<file path="src/rtl/adc_scan_scheduler.sv">
// Scan scheduler: ticks at a programmable period, walks the enabled channels
// through one ADC reader, and streams tagged results out through a small FIFO.
module adc_scan_scheduler #(
    parameter int NUM_CH     = 4,
    parameter int CH_W       = 2,
    parameter int FIFO_DEPTH = 4,
    parameter int TIMEOUT    = 1024
) (
    input  logic              clk,
    input  logic              reset,
    input  logic              enable,
    input  logic [31:0]       sample_period,
    input  logic [NUM_CH-1:0] ch_mask,
    output logic              conv_start,
    output logic [CH_W-1:0]   conv_ch,
    input  logic              conv_done,
    input  logic [15:0]       conv_data,
    output logic [15:0]       m_axis_tdata,
    output logic [CH_W-1:0]   m_axis_tuser,
    output logic              m_axis_tlast,
    output logic              m_axis_tvalid,
    input  logic              m_axis_tready,
    output logic [7:0]        drop_count,
    output logic [7:0]        skip_count,
    output logic              timeout_flag
);
    localparam int AW = $clog2(FIFO_DEPTH);
    localparam int TW = $clog2(TIMEOUT + 1);

    typedef struct packed {
        logic [CH_W-1:0] ch;
        logic            last;
        logic [15:0]     data;
    } entry_t;

    typedef enum logic [2:0] {IDLE, SCAN_SEL, START, WAIT_DONE, NEXT} state_t;

    state_t state, state_n;

    logic [31:0]       eff_period, per_cnt;
    logic              tick_q, tick;
    logic [NUM_CH-1:0] scan_mask, mask_left;
    logic [CH_W-1:0]   cur_ch, lo_ch, hi_ch;
    logic [TW-1:0]     tcnt;
    logic              tmo_hit;

    entry_t            mem [FIFO_DEPTH];
    entry_t            head;
    logic [AW:0]       wr_ptr, rd_ptr;
    logic              empty, full, push_req, push_ok, pop;

    // Tick is registered so the first one lands exactly eff_period cycles
    // after the first enabled cycle; gating with enable kills a stale pulse.
    assign eff_period = (sample_period < 32'd2) ? 32'd2 : sample_period;
    assign tick       = tick_q && enable;

    always_ff @(posedge clk) begin
        if (reset || !enable) begin
            per_cnt <= '0;
            tick_q  <= 1'b0;
        end else if (per_cnt >= eff_period - 32'd1) begin
            per_cnt <= '0;
            tick_q  <= 1'b1;
        end else begin
            per_cnt <= per_cnt + 32'd1;
            tick_q  <= 1'b0;
        end
    end

    always_comb begin
        lo_ch = '0;
        hi_ch = '0;
        for (int i = NUM_CH - 1; i >= 0; i--)
            if (scan_mask[i]) lo_ch = CH_W'(i);
        for (int i = 0; i < NUM_CH; i++)
            if (scan_mask[i]) hi_ch = CH_W'(i);
    end

    assign mask_left = scan_mask & ~(NUM_CH'(1) << cur_ch);
    assign tmo_hit   = (tcnt == TW'(TIMEOUT - 1));

    always_ff @(posedge clk) begin
        if (reset) state <= IDLE;
        else       state <= state_n;
    end

    always_comb begin
        state_n = state;
        case (state)
            IDLE:      if (tick && ch_mask != '0) state_n = SCAN_SEL;
            SCAN_SEL:  state_n = START;
            START:     state_n = WAIT_DONE;
            WAIT_DONE: if (conv_done || tmo_hit) state_n = NEXT;
            NEXT:      state_n = (mask_left == '0 || !enable) ? IDLE : SCAN_SEL;
            default:   state_n = IDLE;
        endcase
    end

    always_comb begin
        conv_start = (state == START);
    end

    assign conv_ch = cur_ch;

    always_ff @(posedge clk) begin
        if (reset) begin
            scan_mask    <= '0;
            cur_ch       <= '0;
            tcnt         <= '0;
            timeout_flag <= 1'b0;
            skip_count   <= '0;
        end else begin
            case (state)
                IDLE:      if (tick && ch_mask != '0) scan_mask <= ch_mask;
                SCAN_SEL:  cur_ch <= lo_ch;
                START:     tcnt <= '0;
                WAIT_DONE: if (!conv_done) begin
                    if (tmo_hit) timeout_flag <= 1'b1;
                    else         tcnt <= tcnt + TW'(1);
                end
                NEXT:      scan_mask <= mask_left;
                default:   ;
            endcase
            if (tick && state != IDLE && skip_count != 8'hFF)
                skip_count <= skip_count + 8'd1;
        end
    end

    // A full FIFO still accepts a push when the head leaves in the same cycle.
    assign empty    = (wr_ptr == rd_ptr);
    assign full     = (wr_ptr[AW] != rd_ptr[AW]) && (wr_ptr[AW-1:0] == rd_ptr[AW-1:0]);
    assign push_req = (state == WAIT_DONE) && conv_done;
    assign pop      = !empty && m_axis_tready;
    assign push_ok  = push_req && (!full || pop);

    always_ff @(posedge clk) begin
        if (push_ok)
            mem[wr_ptr[AW-1:0]] <= '{ch: cur_ch, last: (cur_ch == hi_ch), data: conv_data};
    end

    always_ff @(posedge clk) begin
        if (reset) begin
            wr_ptr     <= '0;
            rd_ptr     <= '0;
            drop_count <= '0;
        end else begin
            if (push_ok) wr_ptr <= wr_ptr + 1'b1;
            if (pop)     rd_ptr <= rd_ptr + 1'b1;
            if (push_req && !push_ok && drop_count != 8'hFF)
                drop_count <= drop_count + 8'd1;
        end
    end

    assign head          = mem[rd_ptr[AW-1:0]];
    assign m_axis_tvalid = !empty;
    assign m_axis_tdata  = m_axis_tvalid ? head.data : '0;
    assign m_axis_tuser  = m_axis_tvalid ? head.ch   : '0;
    assign m_axis_tlast  = m_axis_tvalid && head.last;

endmodule

</file>
<file path="config.mk">
export PLATFORM = ihp-sg13g2
export DESIGN_NAME = adc_scan_scheduler
export DESIGN_NICKNAME = d
export VERILOG_FILES = /design/src/rtl/adc_scan_scheduler.sv
export SDC_FILE = /design/constraint.sdc
export NUM_CORES = 1
export LEC_CHECK = 0
export BUFFER_PORTS_ARGS = -buffer_cell sg13g2_buf_2
export CAP_MARGIN = 20
export CORE_ASPECT_RATIO = 1.75
export CORE_MARGIN = 20
export CORE_UTILIZATION = 60
export DETAILED_ROUTE_END_ITERATION = 10
export HOLD_SLACK_MARGIN = 0.12
export PLACE_DENSITY = 0.82
export SLEW_MARGIN = 10
export SYNTH_ARGS = -nofsm -noshare
export SYNTH_HDL_FRONTEND = slang
export SYNTH_SLANG_ARGS = --single-unit
</file>
<file path="constraint.sdc">
create_clock -name clk -period 3 [get_ports clk]
set_input_delay 0.15 -clock clk [delete_from_list [all_inputs] [get_ports clk]]
set_output_delay 0.15 -clock clk [all_outputs]
set_load 0.005 [all_outputs]
</file>
<file path="ihp-sg13g2_excerpts/config.mk">
# From ihp-sg13g2/config.mk (excerpt)
# The design's config.mk overrides what is set with ?=.
export DONT_USE_CELLS += \
sg13g2_lgcp_1 \
sg13g2_sighold \
sg13g2_slgcp_1 \
sg13g2_dfrbp_2
export IO_PLACER_V ?= Metal2
export IO_PLACER_H ?= Metal3
export CORE_MARGIN ?= 17.5
export PLACE_DENSITY ?= 0.65
export MIN_ROUTING_LAYER    ?= Metal2
export MAX_ROUTING_LAYER    ?= Metal5
</file>
<file path="ihp-sg13g2_excerpts/tech.lef">
# From ihp-sg13g2/lef/sg13g2_tech.lef (excerpt)
LAYER Metal1
  TYPE ROUTING ;
  DIRECTION HORIZONTAL ;
  PITCH 0.42 ;
  WIDTH 0.16 ;
END Metal1
LAYER Metal2
  TYPE ROUTING ;
  DIRECTION VERTICAL ;
  PITCH 0.48 ;
  WIDTH 0.20 ;
END Metal2
LAYER Metal3
  TYPE ROUTING ;
  DIRECTION HORIZONTAL ;
  PITCH 0.42 ;
  WIDTH 0.20 ;
END Metal3
LAYER Metal4
  TYPE ROUTING ;
  DIRECTION VERTICAL ;
  PITCH 0.48 ;
  WIDTH 0.20 ;
END Metal4
LAYER Metal5
  TYPE ROUTING ;
  DIRECTION HORIZONTAL ;
  PITCH 0.42 ;
  WIDTH 0.20 ;
END Metal5
# From ihp-sg13g2/lef/sg13g2_stdcell.lef (excerpt)
SITE CoreSite
  CLASS CORE ;
  SIZE 0.48 BY 3.78 ;
END CoreSite
</file>
<file path="ihp-sg13g2_excerpts/setRC.tcl">
# From ihp-sg13g2/setRC.tcl (excerpt)
# kohm/um and pF/um, for estimates until the routed wires are extracted.
set_layer_rc -layer Metal2 -resistance 2.53519E-03 -capacitance 1.69121E-04
set_layer_rc -layer Metal3 -resistance 1.54329E-03 -capacitance 1.82832E-04
set_layer_rc -layer Metal4 -resistance 6.31424E-04 -capacitance 1.66454E-04
set_layer_rc -layer Metal5 -resistance 6.84051E-04 -capacitance 8.57431E-05
set_wire_rc -signal -resistance 2.07259E-03 -capacitance 1.73072E-04
set_wire_rc -clock -resistance 2.48603E-03 -capacitance 1.44812E-04
</file>
<file path="ihp-sg13g2_excerpts/cells.lib">
/* Excerpt of the cell library that the flow read, with its values unchanged. It holds, for a
   selection of cell families, the type with the most total area after synthesis of the first run.
   It also covers part of the worst setup path after layout of the first run. Delay tables are given
   for some arcs of that path. Of an arc's conditions, only those that set its delay on the path are
   kept. Other cells, attributes and tables are omitted. */
/* ihp-sg13g2/lib/sg13g2_stdcell_typ_1p20V_25C.lib */
library (sg13g2_stdcell_typ_1p20V_25C) {
  delay_model : table_lookup;
  capacitive_load_unit (1,pf);
  leakage_power_unit : "1pW";
  time_unit : "1ns";
  voltage_unit : "1V";
  input_threshold_pct_fall : 50;
  input_threshold_pct_rise : 50;
  nom_temperature : 25;
  nom_voltage : 1.2;
  output_threshold_pct_fall : 50;
  output_threshold_pct_rise : 50;
  slew_lower_threshold_pct_fall : 20;
  slew_lower_threshold_pct_rise : 20;
  slew_upper_threshold_pct_fall : 80;
  slew_upper_threshold_pct_rise : 80;
  operating_conditions (sg13g2_stdcell_typ_1p20V_25C) {
    process : 1;
    temperature : 25;
    voltage : 1.2;
  }
  lu_table_template (TIMING_DELAY_7x7ds1) {
    variable_1 : input_net_transition;
    variable_2 : total_output_net_capacitance;
  }
  cell (sg13g2_and4_1) {
    area : 14.5152;
    pin (X) {
      direction : "output";
      function : "(A*B*C*D)";
      timing () {
        related_pin : "D";
        timing_sense : positive_unate;
        timing_type : combinational;
        cell_rise (TIMING_DELAY_7x7ds1) {
          index_1 ("0.0186, 0.0966, 0.174, 0.3294, 0.6408, 1.263, 2.5074");
          index_2 ("0.001, 0.0234, 0.039, 0.0648, 0.108, 0.18, 0.3");
          values ( \
            "0.139669, 0.222515, 0.268042, 0.340424, 0.460277, 0.659686, 0.992166", \
            "0.167619, 0.250848, 0.296248, 0.368772, 0.488779, 0.688332, 1.02136", \
            "0.188147, 0.272422, 0.317811, 0.390374, 0.51056, 0.710065, 1.04319", \
            "0.219707, 0.306693, 0.352879, 0.425586, 0.545731, 0.74549, 1.07782", \
            "0.266848, 0.358678, 0.406037, 0.478739, 0.599117, 0.799065, 1.13135", \
            "0.328531, 0.433812, 0.482444, 0.556144, 0.67682, 0.876498, 1.209", \
            "0.406744, 0.535035, 0.590055, 0.667628, 0.790693, 0.991839, 1.32368" \
          );
        }
      }
    }
    pin (A) {
      direction : "input";
      capacitance : 0.00236977;
      rise_capacitance : 0.0023564;
      fall_capacitance : 0.00238314;
    }
    pin (B) {
      direction : "input";
      capacitance : 0.00249579;
      rise_capacitance : 0.00253026;
      fall_capacitance : 0.00246131;
    }
    pin (C) {
      direction : "input";
      capacitance : 0.00249119;
      rise_capacitance : 0.00253497;
      fall_capacitance : 0.00244741;
    }
    pin (D) {
      direction : "input";
      capacitance : 0.00249915;
      rise_capacitance : 0.00255237;
      fall_capacitance : 0.00244592;
    }
  }
  cell (sg13g2_dfrbpq_1) {
    area : 48.9888;
    cell_leakage_power : 510.516;
    pin (Q) {
      direction : "output";
      function : "IQ";
    }
    pin (CLK) {
      direction : "input";
      capacitance : 0.00276968;
      rise_capacitance : 0.00296935;
      fall_capacitance : 0.00253673;
    }
    pin (D) {
      direction : "input";
      capacitance : 0.00141962;
      rise_capacitance : 0.00140953;
      fall_capacitance : 0.00142972;
    }
    pin (RESET_B) {
      direction : "input";
      capacitance : 0.00508666;
      rise_capacitance : 0.00509659;
      fall_capacitance : 0.00507838;
    }
    ff (IQ,IQN) {
      clear : "RESET_B'";
      clocked_on : "CLK";
      next_state : "D";
    }
  }
  cell (sg13g2_mux2_1) {
    area : 18.144;
    cell_leakage_power : 246.339;
    pin (X) {
      direction : "output";
      function : "(!S*A0)+(S*A1)";
    }
    pin (A0) {
      direction : "input";
      capacitance : 0.00278055;
      rise_capacitance : 0.00282301;
      fall_capacitance : 0.00273808;
    }
    pin (A1) {
      direction : "input";
      capacitance : 0.00288461;
      rise_capacitance : 0.0029269;
      fall_capacitance : 0.00284232;
    }
    pin (S) {
      direction : "input";
      capacitance : 0.00505031;
      rise_capacitance : 0.00509659;
      fall_capacitance : 0.00500403;
    }
  }
  cell (sg13g2_nand3_1) {
    area : 9.072;
    pin (Y) {
      direction : "output";
      function : "!(A*B*C)";
      timing () {
        related_pin : "B";
        timing_sense : negative_unate;
        timing_type : combinational;
        cell_fall (TIMING_DELAY_7x7ds1) {
          index_1 ("0.0186, 0.0966, 0.174, 0.3294, 0.6408, 1.263, 2.5074");
          index_2 ("0.001, 0.0234, 0.039, 0.0648, 0.108, 0.18, 0.3");
          values ( \
            "0.0533148, 0.188643, 0.281644, 0.435409, 0.692412, 1.12095, 1.83511", \
            "0.0793009, 0.223065, 0.316535, 0.470481, 0.727995, 1.15692, 1.87092", \
            "0.0964369, 0.254611, 0.349713, 0.504202, 0.761771, 1.19054, 1.9057", \
            "0.119542, 0.308527, 0.411013, 0.569884, 0.82877, 1.25777, 1.97299", \
            "0.151558, 0.395689, 0.514605, 0.689952, 0.960926, 1.39386, 2.10871", \
            "0.19783, 0.52577, 0.675432, 0.886294, 1.19177, 1.65365, 2.38264", \
            "0.268195, 0.709684, 0.911292, 1.18024, 1.55747, 2.09096, 2.88425" \
          );
        }
      }
    }
    pin (A) {
      direction : "input";
      capacitance : 0.00287977;
      rise_capacitance : 0.00291574;
      fall_capacitance : 0.0028438;
    }
    pin (B) {
      direction : "input";
      capacitance : 0.00300949;
      rise_capacitance : 0.00311491;
      fall_capacitance : 0.00290407;
    }
    pin (C) {
      direction : "input";
      capacitance : 0.00297917;
      rise_capacitance : 0.00310025;
      fall_capacitance : 0.00285809;
    }
  }
  cell (sg13g2_nor2_1) {
    area : 7.2576;
    cell_leakage_power : 82.9235;
    pin (Y) {
      direction : "output";
      function : "!(A+B)";
    }
    pin (A) {
      direction : "input";
      capacitance : 0.00304068;
      rise_capacitance : 0.00301218;
      fall_capacitance : 0.00306918;
    }
    pin (B) {
      direction : "input";
      capacitance : 0.00291906;
      rise_capacitance : 0.00299277;
      fall_capacitance : 0.00284534;
    }
  }
  cell (sg13g2_xnor2_1) {
    area : 14.5152;
    pin (Y) {
      direction : "output";
      function : "!(A^B)";
      timing () {
        related_pin : "B";
        timing_sense : positive_unate;
        timing_type : combinational;
        when : "A";
        cell_fall (TIMING_DELAY_7x7ds1) {
          index_1 ("0.0186, 0.0966, 0.174, 0.3294, 0.6408, 1.263, 2.5074");
          index_2 ("0.001, 0.0234, 0.039, 0.0648, 0.108, 0.18, 0.3");
          values ( \
            "0.0719399, 0.16319, 0.226812, 0.332832, 0.510714, 0.807499, 1.30246", \
            "0.103958, 0.197621, 0.261463, 0.36738, 0.544958, 0.841922, 1.3369", \
            "0.124748, 0.219568, 0.283388, 0.389361, 0.566959, 0.863857, 1.35867", \
            "0.154555, 0.252014, 0.315671, 0.421833, 0.598694, 0.895938, 1.39053", \
            "0.19492, 0.296388, 0.360298, 0.466335, 0.643191, 0.939194, 1.43381", \
            "0.244924, 0.354675, 0.419307, 0.524735, 0.701758, 0.997893, 1.49123", \
            "0.304219, 0.432399, 0.497355, 0.60497, 0.782212, 1.07803, 1.5721" \
          );
        }
      }
    }
    pin (A) {
      direction : "input";
      capacitance : 0.00562179;
      rise_capacitance : 0.00565498;
      fall_capacitance : 0.0055886;
    }
    pin (B) {
      direction : "input";
      capacitance : 0.00508831;
      rise_capacitance : 0.00510961;
      fall_capacitance : 0.00506701;
    }
  }
}
</file>
; ---- Use of the excerpt's cells after synthesis of the first run
[synth_cell_usage]
columns = lib_cell, count, area_um2
row1 = dfrbpq_1, 154, 7544.3
row2 = mux2_1, 77, 1397.1
row3 = nor2_1, 86, 624.2
row4 = xnor2_1, 41, 595.1
row5 = nand3_1, 42, 381.0
row6 = and4_1, 12, 174.2
row7 = other types (32), 585, 6407.9
row8 = total, 997, 17123.7

; ---- Slew, load and delay along the final worst setup path of the first run
; Extracted parasitics: loads include the wires, and delays are computed at the effective capacitance, not at the whole load.
[layout_path_start]
kind = register to register
launch_clk_at_ns = 0.3696
[layout_path_arcs]
columns = lib_cell, arc, edge_in_out, input_wire_delay_ns, in_slew_ns, output_load_pF, cell_delay_ns, t_out_ns
row1 = dfrbpq_1, CLK -> Q, rise -> rise, 0.0000, 0.0242, 0.0360, 0.2589, 0.6285
row2 = nand4_1, C -> Y, rise -> fall, 0.0006, 0.1511, 0.0296, 0.3541, 0.9832
row3 = nor4_2, C -> Y, fall -> rise, 0.0006, 0.3481, 0.0113, 0.2265, 1.2103
row4 = and2_1, B -> X, rise -> rise, 0.0001, 0.1847, 0.0138, 0.1656, 1.3760
row5 = and3_2, C -> X, rise -> rise, 0.0001, 0.0693, 0.0192, 0.1797, 1.5558
row6 = and4_1, D -> X, rise -> rise, 0.0004, 0.0646, 0.0196, 0.2250, 1.7812
row7 = and4_1, C -> X, rise -> rise, 0.0006, 0.1034, 0.0266, 0.2586, 2.0403
row8 = nand3_1, B -> Y, rise -> fall, 0.0004, 0.1266, 0.0228, 0.2308, 2.2716
row9 = nor3_2, C -> Y, fall -> rise, 0.0002, 0.2142, 0.0193, 0.1845, 2.4563
row10 = nand3_1, C -> Y, rise -> fall, 0.0001, 0.1722, 0.0057, 0.1312, 2.5876
row11 = xnor2_1, B -> Y, fall -> fall, 0.0000, 0.0891, 0.0069, 0.1254, 2.7131
row12 = nor2_2, B -> Y, fall -> rise, 0.0000, 0.0624, 0.0021, 0.0464, 2.7596
[layout_path_end]
arrival_time_ns = 2.7596
required_ns = 3.2402
path_slack_ns = 0.4807

==> results by group, run 1 <==
Status
  • Status: complete, but fails checks
  • Failing checks: max-fanout violations

Hold path
  • Worst Hold End: scan_mask[0]
  • Hold Crit Depth: 3
  • Min-delay src: reset
  • Worst hold path type: primary input to register

Logic synthesis
  • Unique masters post-synth: 38
  • Main synth FF type: dfrbpq_1
  • #FFs+latches synth: 154
  • Compound-gate portion of the synthesized area: 0.0882
  • Syn Std Cell Area: 17,100 um2
  • Post-synth top cells: 154 x dfrbpq_1, 86 x nor2_1, 77 x mux2_1
  • Most common cell in the netlist: dfrbpq_1
  • Synth Instances: 997
  • Sequential area share after synthesis: 0.441
  • Dominant combinational cell family by area after synthesis: simple AND/OR/NAND/NOR gates
  • Ranking of synthesized cells by area: dfrbpq_1 44%, mux2_1 8.2%, mux4_1 4.2%
  • YS warnings: 1
  • Post-synthesis xor/xnor area fraction: 0.0619
  • Area leader, netlist: dfrbpq_1
  • Area fraction of the dominant cell type after synthesis: 0.441
  • Multiplexer share of the synthesized area: 0.124
  • Avg Inst Size Synth: 17.2 um2
  • Post-synthesis simple-gate area fraction: 0.216

Worst setup path
  • Crit path largest cell delay: 0.35 ns
  • Reg-to-reg endpoint: per_cnt[31]
  • Delay-heaviest family, CP: simple AND/OR/NAND/NOR gates
  • Worst Setup End Kind: register
  • CP required: 3.24 ns
  • Reg2reg start: per_cnt[2]
  • Crit path arrival time: 2.76 ns
  • Setup crit start kind: register
  • Setup CP Type: register to register
  • Worst Path Buf+Inv: 0
  • Crit Path Max Fanout: 8
  • Reg2reg path depth: 11
  • R2r setup slk: 0.48 ns
  • Slowest CP cell: nand4_1
  • Cells along the critical path: nand4_1 -> nor4_2 -> and2_1 -> and3_2 -> and4_1 -> and4_1 -> nand3_1 -> nor3_2 -> nand3_1 -> xnor2_1 -> nor2_2

Die
  • Top Ports: 97
  • Die area: 44,200 um2
  • Core Footprint: 27,900 um2
  • Tap Count: 0
  • Die Height: 263 um
  • Rows: 58
  • Starting density of the core: 0.614
  • Die Span X: 168 um

Global routing
  • Antenna violations before repair: 0
  • First-pass GRT wire length: 57.1 mm
  • GRT Resource Usage Total: 0.114
  • GRT overflow: 0
  • Largest net degree at the start of global routing: 17
  • Vias in the first global route: 7,938

Detailed routing
  • Vias: 8,244
  • Drt pass-1 iters: 4
  • DRT Wirelength: 36.8 mm
  • Routed wire length per instance: 28.7 um
  • Vias per std cell: 6.44
  • Initial DRC count: 644
  • Antenna Nets Post-Route: 0
  • DRC viols: 0

Placed design
  • Buffers on Ports: 96
  • Pre-CTS setup slack: 0.317 ns
  • DP HPWL: 24.0 mm
  • GP Congestion: 0.559
  • Area post-placement: 18,500 um2
  • Inst Count DP: 1,199

Power
  • Pint: 4.50 mW
  • Clock power frac: 0.432
  • Sequential power share: 0.526
  • Pwr/cell area: 263 nW/um2
  • Psw: 0.887 mW
  • Gate power share: 0.042
  • Peak VDD IR: 6620 uV
  • Leak: 610 nW
  • Switching power as a share of total power: 0.165

CTS
  • H-tree level count: 5
  • CTS buffer count: 49
  • Clk Tree Root Cell: buf_8
  • Clock buffer depth: 3
  • Worst skew pair latency: 0.37 ns
  • Post_cts resized: 0
  • Clock transition at the registers of the reported paths: 0.03 ns
  • CTS tree: built
  • CTS Sinks: 154

STA
  • Slew headroom: 0.832
  • Pins over their fanout limit: 1
  • Hold Fails Final Rpt: 0
  • FMAX: 397 MHz
  • Slew Limit Fails: 0
  • Final critical-path required period: 2.52 ns
  • Final WS setup: 0.481 ns
  • Slew @ Worst Pin: 0.422 ns
  • Setup TNS Final: 0 ns
  • Finish-stage setup viols: 0
  • RSZ-0062 raised after global routing: false
  • Setup Skew: 0.0197 ns
  • Final worst path period share: 0.840

Layout
  • Diodes inserted: 0
  • Fin cells: 1,281
  • Filler Cells Inserted: 1,158
  • Multi-input logic area: 8390 um2
  • Synth-to-layout area growth: 19.7%
  • Final Instance Area: 20,500 um2
  • Final nets: 1,334
  • Sequential cell area: 7540 um2
  • Share of layout cells above drive strength 1: 0.156
  • Final core occ: 0.735

Flow run
  • Max-Cap Viols: 0
## final cells by class
cell class | count | share of cell area
Clock buffer | 49 | 0.0734
Clock inverter | 6 | 0.00159
Inverter | 39 | 0.0104
Multi-Input combinational cell | 709 | 0.409
Sequential cell | 154 | 0.368
Tie cell | 154 | 0.0545
Timing Repair Buffer | 170 | 0.0827
## registers in the layout (all words and copies together) (netlist names), 3 cells and up, named ones only
name / cells
mem: 76
per_cnt: 32
tcnt: 11
drop_count: 8
skip_count: 8
scan_mask: 4
rd_ptr: 3
state: 3
wr_ptr: 3
## tightest hold or removal path, delay by kind of cell
kind	cells	cell delay, ns
buf+inv	2	0.21
simple gates	1	0.07
## how the worst max path moves through the flow
stage / end / cells past startpoint / startpoint
floorplan: per_cnt[31] / 15 / per_cnt[2]
finish: per_cnt[31] / 11 / per_cnt[2]
detailed placement: per_cnt[15] / 15 / sample_period[26]
global placement: per_cnt[13] / 15 / sample_period[26]
global route: per_cnt[31] / 11 / per_cnt[2]
CTS: per_cnt[31] / 11 / per_cnt[2]
## per-layer routing
metal	wire length [um]	track usage	up-vias
Metal3	12800	0.137	420
Metal2	20800	0.334	3806
Metal4	3190	0.00959	0
Metal1	-	-	4018
Metal5	0	0	-
## per-stage QoR
stage	total power, mW	hold WS [ns]
finish	5.38	0.118
global route	5.51	0.136
CTS	5.36	0.126
detailed placement	3.05	0.281
global placement	3.04	0.276
floorplan	3.00	0.260
## what timing repair did
item	in CTS	in global routing
endpoints found under the setup margin	0	0
hold buffers	27	0
hold endpoints to repair	80	0
setup buffers	0	0
## power groups by stage
stage / combinational (mW) / sequential (mW) / clock [mW]
after floorplan: 0.158 / 2.84 / 0
after global placement: 0.191 / 2.85 / 0
after detailed placement: 0.194 / 2.85 / 0
after CTS: 0.216 / 2.83 / 2.32
after global routing: 0.251 / 2.83 / 2.42
final: 0.228 / 2.83 / 2.32
## kinds of logic after synthesis
logic type / Yosys count
DFF: 154
xor gates and xnor gates: 73
and+or+nand+nor: 390
AOI/OAI and AO/OA: 150
other: 1
muxes: 96
buffers and inverters: 133
## cells in the final DEF, fill, tap and decap left out, drive strengths merged
cell and instances:
buf 192, or3 6, tiehi 154, xnor2 41, or4 9, nand2 53, mux4 19, a221oi 12
a21o 11, inv 45, a21oi 57, o21ai 54, nand3 42, and2 38, nand4 16, dlygate4sd3 27
and4 12, nand2b 18, nor2b 9, nand3b 7, xor2 32, a22oi 16, or2 4, nor3 35
nor2 118, dfrbpq 154, nor4 17, and3 6, mux2 77
No activity file was read; power rests on OpenSTA's default activity.
==> run 2: changes to the inputs <==
--- a/config.mk
+++ b/config.mk
@@ -9,10 +9,10 @@
 export CAP_MARGIN = 20
 export CORE_ASPECT_RATIO = 1.75
 export CORE_MARGIN = 20
-export CORE_UTILIZATION = 60
+export CORE_UTILIZATION = 54
 export DETAILED_ROUTE_END_ITERATION = 10
 export HOLD_SLACK_MARGIN = 0.12
-export PLACE_DENSITY = 0.82
+export PLACE_DENSITY = 0.78
 export SLEW_MARGIN = 10
 export SYNTH_ARGS = -nofsm -noshare
 export SYNTH_HDL_FRONTEND = slang
==> constraint.sdc (replaced) <==
create_clock -name clk -period 2.19 [get_ports clk]
set_input_delay 0.1095 -clock clk [delete_from_list [all_inputs] [get_ports clk]]
set_output_delay 0.1095 -clock clk [all_outputs]
set_load 0.005 [all_outputs]
==> results by group, run 2 (same netlist as run 1, synthesis figures left out) <==
Status
  • Status: complete, but fails checks
  • Failing checks: max-fanout violations

Detailed routing
  • DRC viols: 0 (unchanged)
  • Vias: 8,025 (-2.7%)
  • Routed wire length per instance: 25.7 um (-11%)
  • Initial DRC count: 545 (-15%)
  • Vias per std cell: 6.02 (-6.5%)
  • Antenna Nets Post-Route: 0 (unchanged)
  • DRT Wirelength: 34.2 mm (-7.0%)
  • Drt pass-1 iters: 4 (unchanged)

CTS
  • Clock transition at the registers of the reported paths: 0.02 ns (about the same)
  • Worst skew pair latency: 0.37 ns (about the same)
  • H-tree level count: 5 (unchanged)
  • Clock buffer depth: 3 (unchanged)
  • CTS buffer count: 49 (unchanged)
  • CTS Sinks: 154 (unchanged)
  • Clk Tree Root Cell: buf_8
  • CTS tree: built

Hold path
  • Min-delay src: sample_period[21]
  • Worst hold path type: primary input to register

Die
  • Rows: 61 (+5.2%)
  • Die Height: 276 um (+4.6%)
  • Core Footprint: 31,000 um2 (+11%)
  • Die Span X: 175 um (+4.1%)
  • Die area: 48,100 um2 (+8.9%)
  • Starting density of the core: 0.553 (-0.0615)
  • Top Ports: 97 (unchanged)
  • Tap Count: 0 (unchanged)

Layout
  • Max reg flops: 76 (unchanged)
  • Share of layout cells above drive strength 1: 0.162 (+0.00579)
  • Final nets: 1,387 (+4.0%)
  • Commonest cells after routing, fill and taps aside: 154 x dfrbpq_1, 154 x tiehi, 107 x buf_2, 86 x nor2_1, 84 x buf_1
  • Diodes inserted: 0 (unchanged)
  • Synth-to-layout area growth: 22.2%
  • Final Instance Area: 20,900 um2 (+2.1%)

Power
  • Pint: 6.18 mW (+37%)
  • Pwr/cell area: 352 nW/um2 (+34%)
  • Psw: 1.18 mW (+33%)
  • Gate power share: 0.046 (+0.004)
  • Switching power as a share of total power: 0.161 (-0.00405)
  • Sequential power share: 0.526 (about the same)
  • Peak VDD IR: 9300 uV (+41%)
  • Leak: 775 nW (+27%)
  • Clock power frac: 0.428 (-0.004)

Placed design
  • Area post-placement: 19,000 um2 (+2.5%)
  • GP Congestion: 0.522 (-6.5%)
  • Buffers on Ports: 96 (unchanged)
  • DP HPWL: 24.1 mm (+0.52%)

STA
  • FMAX: 492 MHz (+24%)
  • Slew headroom: 0.855 (+0.0233)
  • Slew Limit Fails: 0 (unchanged)
  • RSZ-0062 raised after global routing: false
  • Pins over their fanout limit: 1 (unchanged)
  • Min Hold Slack: 0.230 ns (+0.112 ns)
  • Final worst path period share: 0.928 (+0.0881)
  • Final critical-path required period: 2.03 ns (-0.487 ns)
  • Finish-stage setup viols: 0 (unchanged)
  • Setup Skew: 0.00653 ns (-0.0132 ns)
  • Hold Fails Final Rpt: 0 (unchanged)
  • Slew @ Worst Pin: 0.364 ns (-0.0585 ns)
  • Setup TNS Final: 0 ns (unchanged)

Flow run
  • Max-Cap Viols: 0 (unchanged)

Global routing
  • GR Layer Usage Metal4: 0.00996 (+0.000370)
  • GR Util Metal3: 0.119 (-0.0185)
  • Antenna violations before repair: 0 (unchanged)
  • GR peak layer: Metal2
  • Largest net degree at the start of global routing: 17 (unchanged)
  • GRT Resource Usage Total: 0.0962 (-0.0174)
  • GRT overflow: 0 (unchanged)
  • Vias in the first global route: 7,860 (-0.98%)
  • Routing usage on Metal2: 0.276 (-0.0577)
  • First-pass GRT wire length: 53.7 mm (-6.1%)

Worst setup path
  • Crit path arrival time: 2.28 ns (-0.48 ns)
  • Crit Path Max Fanout: 3 (-5)
  • Setup crit start kind: register
  • CP required: 2.44 ns (-0.80 ns)
  • Worst Setup End Kind: register
  • Setup CP Type: register to register
  • Reg2reg start: per_cnt[3]
  • Critical Path Start: per_cnt[3]
[run 2: cell types whose count changed in the layout (fill, tap and decap cells not counted), sizes merged]
cell,change
buf,+56
dlygate4sd3,-3
[run 2: layer usage]
metal	up-vias	wire length [um]
Metal5	-	0
Metal4	0	2160
Metal3	296	11900
Metal2	3599	20100
Metal1	4130	-
[run 2: path summary, 6_finish.rpt]
kind	end	slack, ns	cells after the start
min reg2reg	mem[3][17]	0.30	2
min	tick_q	0.23	6
max reg2reg	per_cnt[31]	0.16	12
max	per_cnt[31]	0.16	12
[run 2: layout make-up]
class | count | area [um2]
fill | 1401 | 10100
multi-input combinational | 709 | 8400
sequential | 154 | 7540
timing repair buffer | 223 | 2120
clock buffer | 49 | 1500
tie | 154 | 1120
inverter | 39 | 212
clock inverter | 6 | 32.7
[run 2: critical path, cell delays in order, from the launching register on]
cell and delay, ns:
dfrbpq_1 0.20, nand4_1 0.13, buf_1 0.12, nor4_2 0.18, and2_1 0.13, and3_2 0.15, and4_2 0.22, and4_1 0.19
nand3_1 0.17, nor3_2 0.15, nand3_1 0.11, xnor2_1 0.12, nor2_2 0.04
[run 2: repair_timing]
action                                 in CTS  in global routing
setup buffers                               0                  1
hold buffers                               24                  0
endpoints found under the hold margin      89                  0
setup endpoints to repair                   0                  1
gates resized for setup                     0                  1
[run 2: per-stage QoR]
step                      setup WS, ns  total power, mW  std cells   util
final                            0.158             7.36       1334  0.675
after global routing           0.00461             7.54       1334  0.675
after CTS                        0.111             7.35       1333  0.675
after detailed placement       -0.0481             4.19       1254  0.613
after global placement        -0.00625             4.19       1254  0.613
after floorplan                  0.119             4.11       1150      -
[run 2: power groups by stage]
stage                     sequential (mW)  combinational [mW]  clock, mW
after floorplan                      3.89               0.216          0
after global placement               3.90               0.291          0
after detailed placement             3.90               0.295          0
after CTS                            3.87               0.325       3.16
after global routing                 3.87               0.371       3.30
final                                3.87               0.338       3.15
==> run 3: changes to the inputs <==
--- a/config.mk
+++ b/config.mk
@@ -13,6 +13,7 @@
 export DETAILED_ROUTE_END_ITERATION = 10
 export HOLD_SLACK_MARGIN = 0.12
 export PLACE_DENSITY = 0.78
+export RECOVER_POWER = 50
 export SLEW_MARGIN = 10
 export SYNTH_ARGS = -nofsm -noshare
 export SYNTH_HDL_FRONTEND = slang
==> results by group, run 3 (same netlist as run 1, synthesis figures left out) <==
Global routing
  • GRT Resource Usage Total: 0.0962 (unchanged)
  • Largest net degree at the start of global routing: 17 (unchanged)
  • GRT overflow: 0 (unchanged)
  • Vias in the first global route: 7,860 (unchanged)
  • Antenna violations before repair: 0 (unchanged)
  • First-pass GRT wire length: 53.7 mm (unchanged)

Die
  • Die Span X: 175 um (unchanged)
  • Starting density of the core: 0.553 (unchanged)
  • Rows: 61 (unchanged)
  • Tap Count: 0 (unchanged)
  • Die Height: 276 um (unchanged)
  • Die area: 48,100 um2 (unchanged)
  • Top Ports: 97 (unchanged)
  • Core Footprint: 31,000 um2 (unchanged)

STA
  • FMAX: 492 MHz (-0.10%)
  • RSZ-0062 raised after global routing: false
  • Slew headroom: 0.841 (-0.0139)
  • Setup Skew: 0.00641 ns (-0.000121 ns)
  • Min Hold Slack: 0.230 ns (+0.000495 ns)
  • Final WS setup: 0.156 ns (-0.00205 ns)
  • Final critical-path required period: 2.03 ns (+0.00205 ns)
  • Setup TNS Final: 0 ns (unchanged)
  • Pins over their fanout limit: 1 (unchanged)
  • Finish-stage setup viols: 0 (unchanged)
  • Slew Limit Fails: 0 (unchanged)
  • Slew @ Worst Pin: 0.399 ns (+0.0348 ns)
  • Final worst path period share: 0.929 (+0.000936)
  • Hold Fails Final Rpt: 0 (unchanged)

Status
  • Status: complete, but fails checks
  • Failing checks: max-fanout violations

Placed design
  • Pre-CTS setup slack: -0.0481 ns (unchanged)
  • Inst Count DP: 1,254 (unchanged)
  • Area post-placement: 19,000 um2 (unchanged)
  • Buffers on Ports: 96 (unchanged)
  • DP HPWL: 24.1 mm (unchanged)
  • GP Congestion: 0.522 (unchanged)

CTS
  • Clk Tree Root Cell: buf_8
  • Clock transition at the registers of the reported paths: 0.02 ns (about the same)
  • Worst skew pair latency: 0.37 ns (about the same)
  • H-tree level count: 5 (unchanged)
  • CTS buffer count: 49 (unchanged)
  • CTS tree: built
  • CTS Sinks: 154 (unchanged)
  • Clock buffer depth: 3 (unchanged)

Hold path
  • Hold Crit Depth: 6 (unchanged)
  • Worst hold path type: primary input to register

Worst setup path
  • R2r setup slk: 0.16 ns (about the same)
  • Worst Setup End Kind: register
  • Setup crit start kind: register
  • Crit Path Max Fanout: 3 (unchanged)
  • Crit path arrival time: 2.28 ns (about the same)
  • Setup CP Type: register to register
  • CP required: 2.44 ns (about the same)
  • Reg2reg path depth: 12 (unchanged)

Detailed routing
  • Initial DRC count: 530 (-2.8%)
  • Antenna Nets Post-Route: 0 (unchanged)
  • DRC viols: 0 (unchanged)
  • Vias: 8,009 (-0.20%)
  • Routed wire length per instance: 25.6 um (-0.17%)
  • Vias per std cell: 6.00 (-0.20%)
  • Drt pass-1 iters: 4 (unchanged)
  • DRT Wirelength: 34.2 mm (-0.17%)
  • Metal2 wire length: 20.1 mm (-0.23%)
  • Metal3 wire length: 11.9 mm (-0.36%)
  • Routed wl Metal4: 2.18 mm (+1.2%)

Layout
  • Synth-to-layout area growth: 21.8%
  • Final nets: 1,387 (unchanged)
  • Share of layout cells above drive strength 1: 0.131 (-0.0307)
  • Max reg flops: 76 (unchanged)
  • Commonest cells after routing, fill and taps aside: 154 x dfrbpq_1, 154 x tiehi, 125 x buf_1, 86 x nor2_1, 77 x mux2_1
  • Final core occ: 0.673 (-0.00240)
  • Final Instance Area: 20,900 um2 (-0.36%)
  • Fin cells: 1,334 (unchanged)
  • Diodes inserted: 0 (unchanged)

Power
  • Switching power as a share of total power: 0.161 (about the same)
  • Leak: 772 nW (-0.31%)
  • Psw: 1.18 mW (about the same)
  • Gate power share: 0.046 (about the same)
  • Pint: 6.18 mW (about the same)
  • Sequential power share: 0.526 (about the same)
  • Pwr/cell area: 353 nW/um2 (+0.37%)
  • Clock power frac: 0.428 (about the same)
  • Tot Pwr: 7.36 mW (about the same)
  • Peak VDD IR: 9240 uV (-0.62%)

Flow run
  • Max-Cap Viols: 0 (unchanged)
run 3: worst paths after layout:
check | to | from
worst max-delay path | per_cnt[31] | per_cnt[3]
worst min-delay path | tick_q | sample_period[21]
worst max register to register | per_cnt[31] | per_cnt[3]
worst min register to register | tcnt[10] | tcnt[10]
run 3: final cells by class:
class                      instances  area, um2
clock buffer                      49       1500
clock inverter                     6       32.7
fill                            1430      10100
inverter                          39        212
multi-input combinational        709       8400
sequential                       154       7540
tie                              154       1120
timing repair buffer             223       2050
run 3: routing by layer:
layer	GRT usage	vias up	part of all wire
Metal5	0	-	0.00023
Metal4	0.00996	2	0.064
Metal3	0.119	299	0.35
Metal2	0.276	3583	0.59
Metal1	-	4125	-
run 3: repair_timing:
item                                    in CTS  in global routing
setup buffers                                0                  1
endpoints found under the setup margin       0                  1
gates resized for setup                      0                  1
hold endpoints to repair                    89                  0
hold buffers                                24                  0
run 3: power groups by stage:
stage               registers [mW]  clock network (mW)  logic, mW
floorplan                     3.89                   0      0.216
global placement              3.90                   0      0.291
detailed placement            3.90                   0      0.295
CTS                           3.87                3.16      0.325
global route                  3.87                3.30      0.371
finish                        3.87                3.15      0.338
run 3: worst max-delay path, cell delays in order (launching register included):
cell and delay (ns):
dfrbpq_1 0.20, nand4_1 0.13, buf_1 0.12, nor4_2 0.18, and2_1 0.13, and3_2 0.15
and4_2 0.22, and4_1 0.19, nand3_1 0.17, nor3_2 0.15, nand3_1 0.11, xnor2_1 0.12
nor2_2 0.04
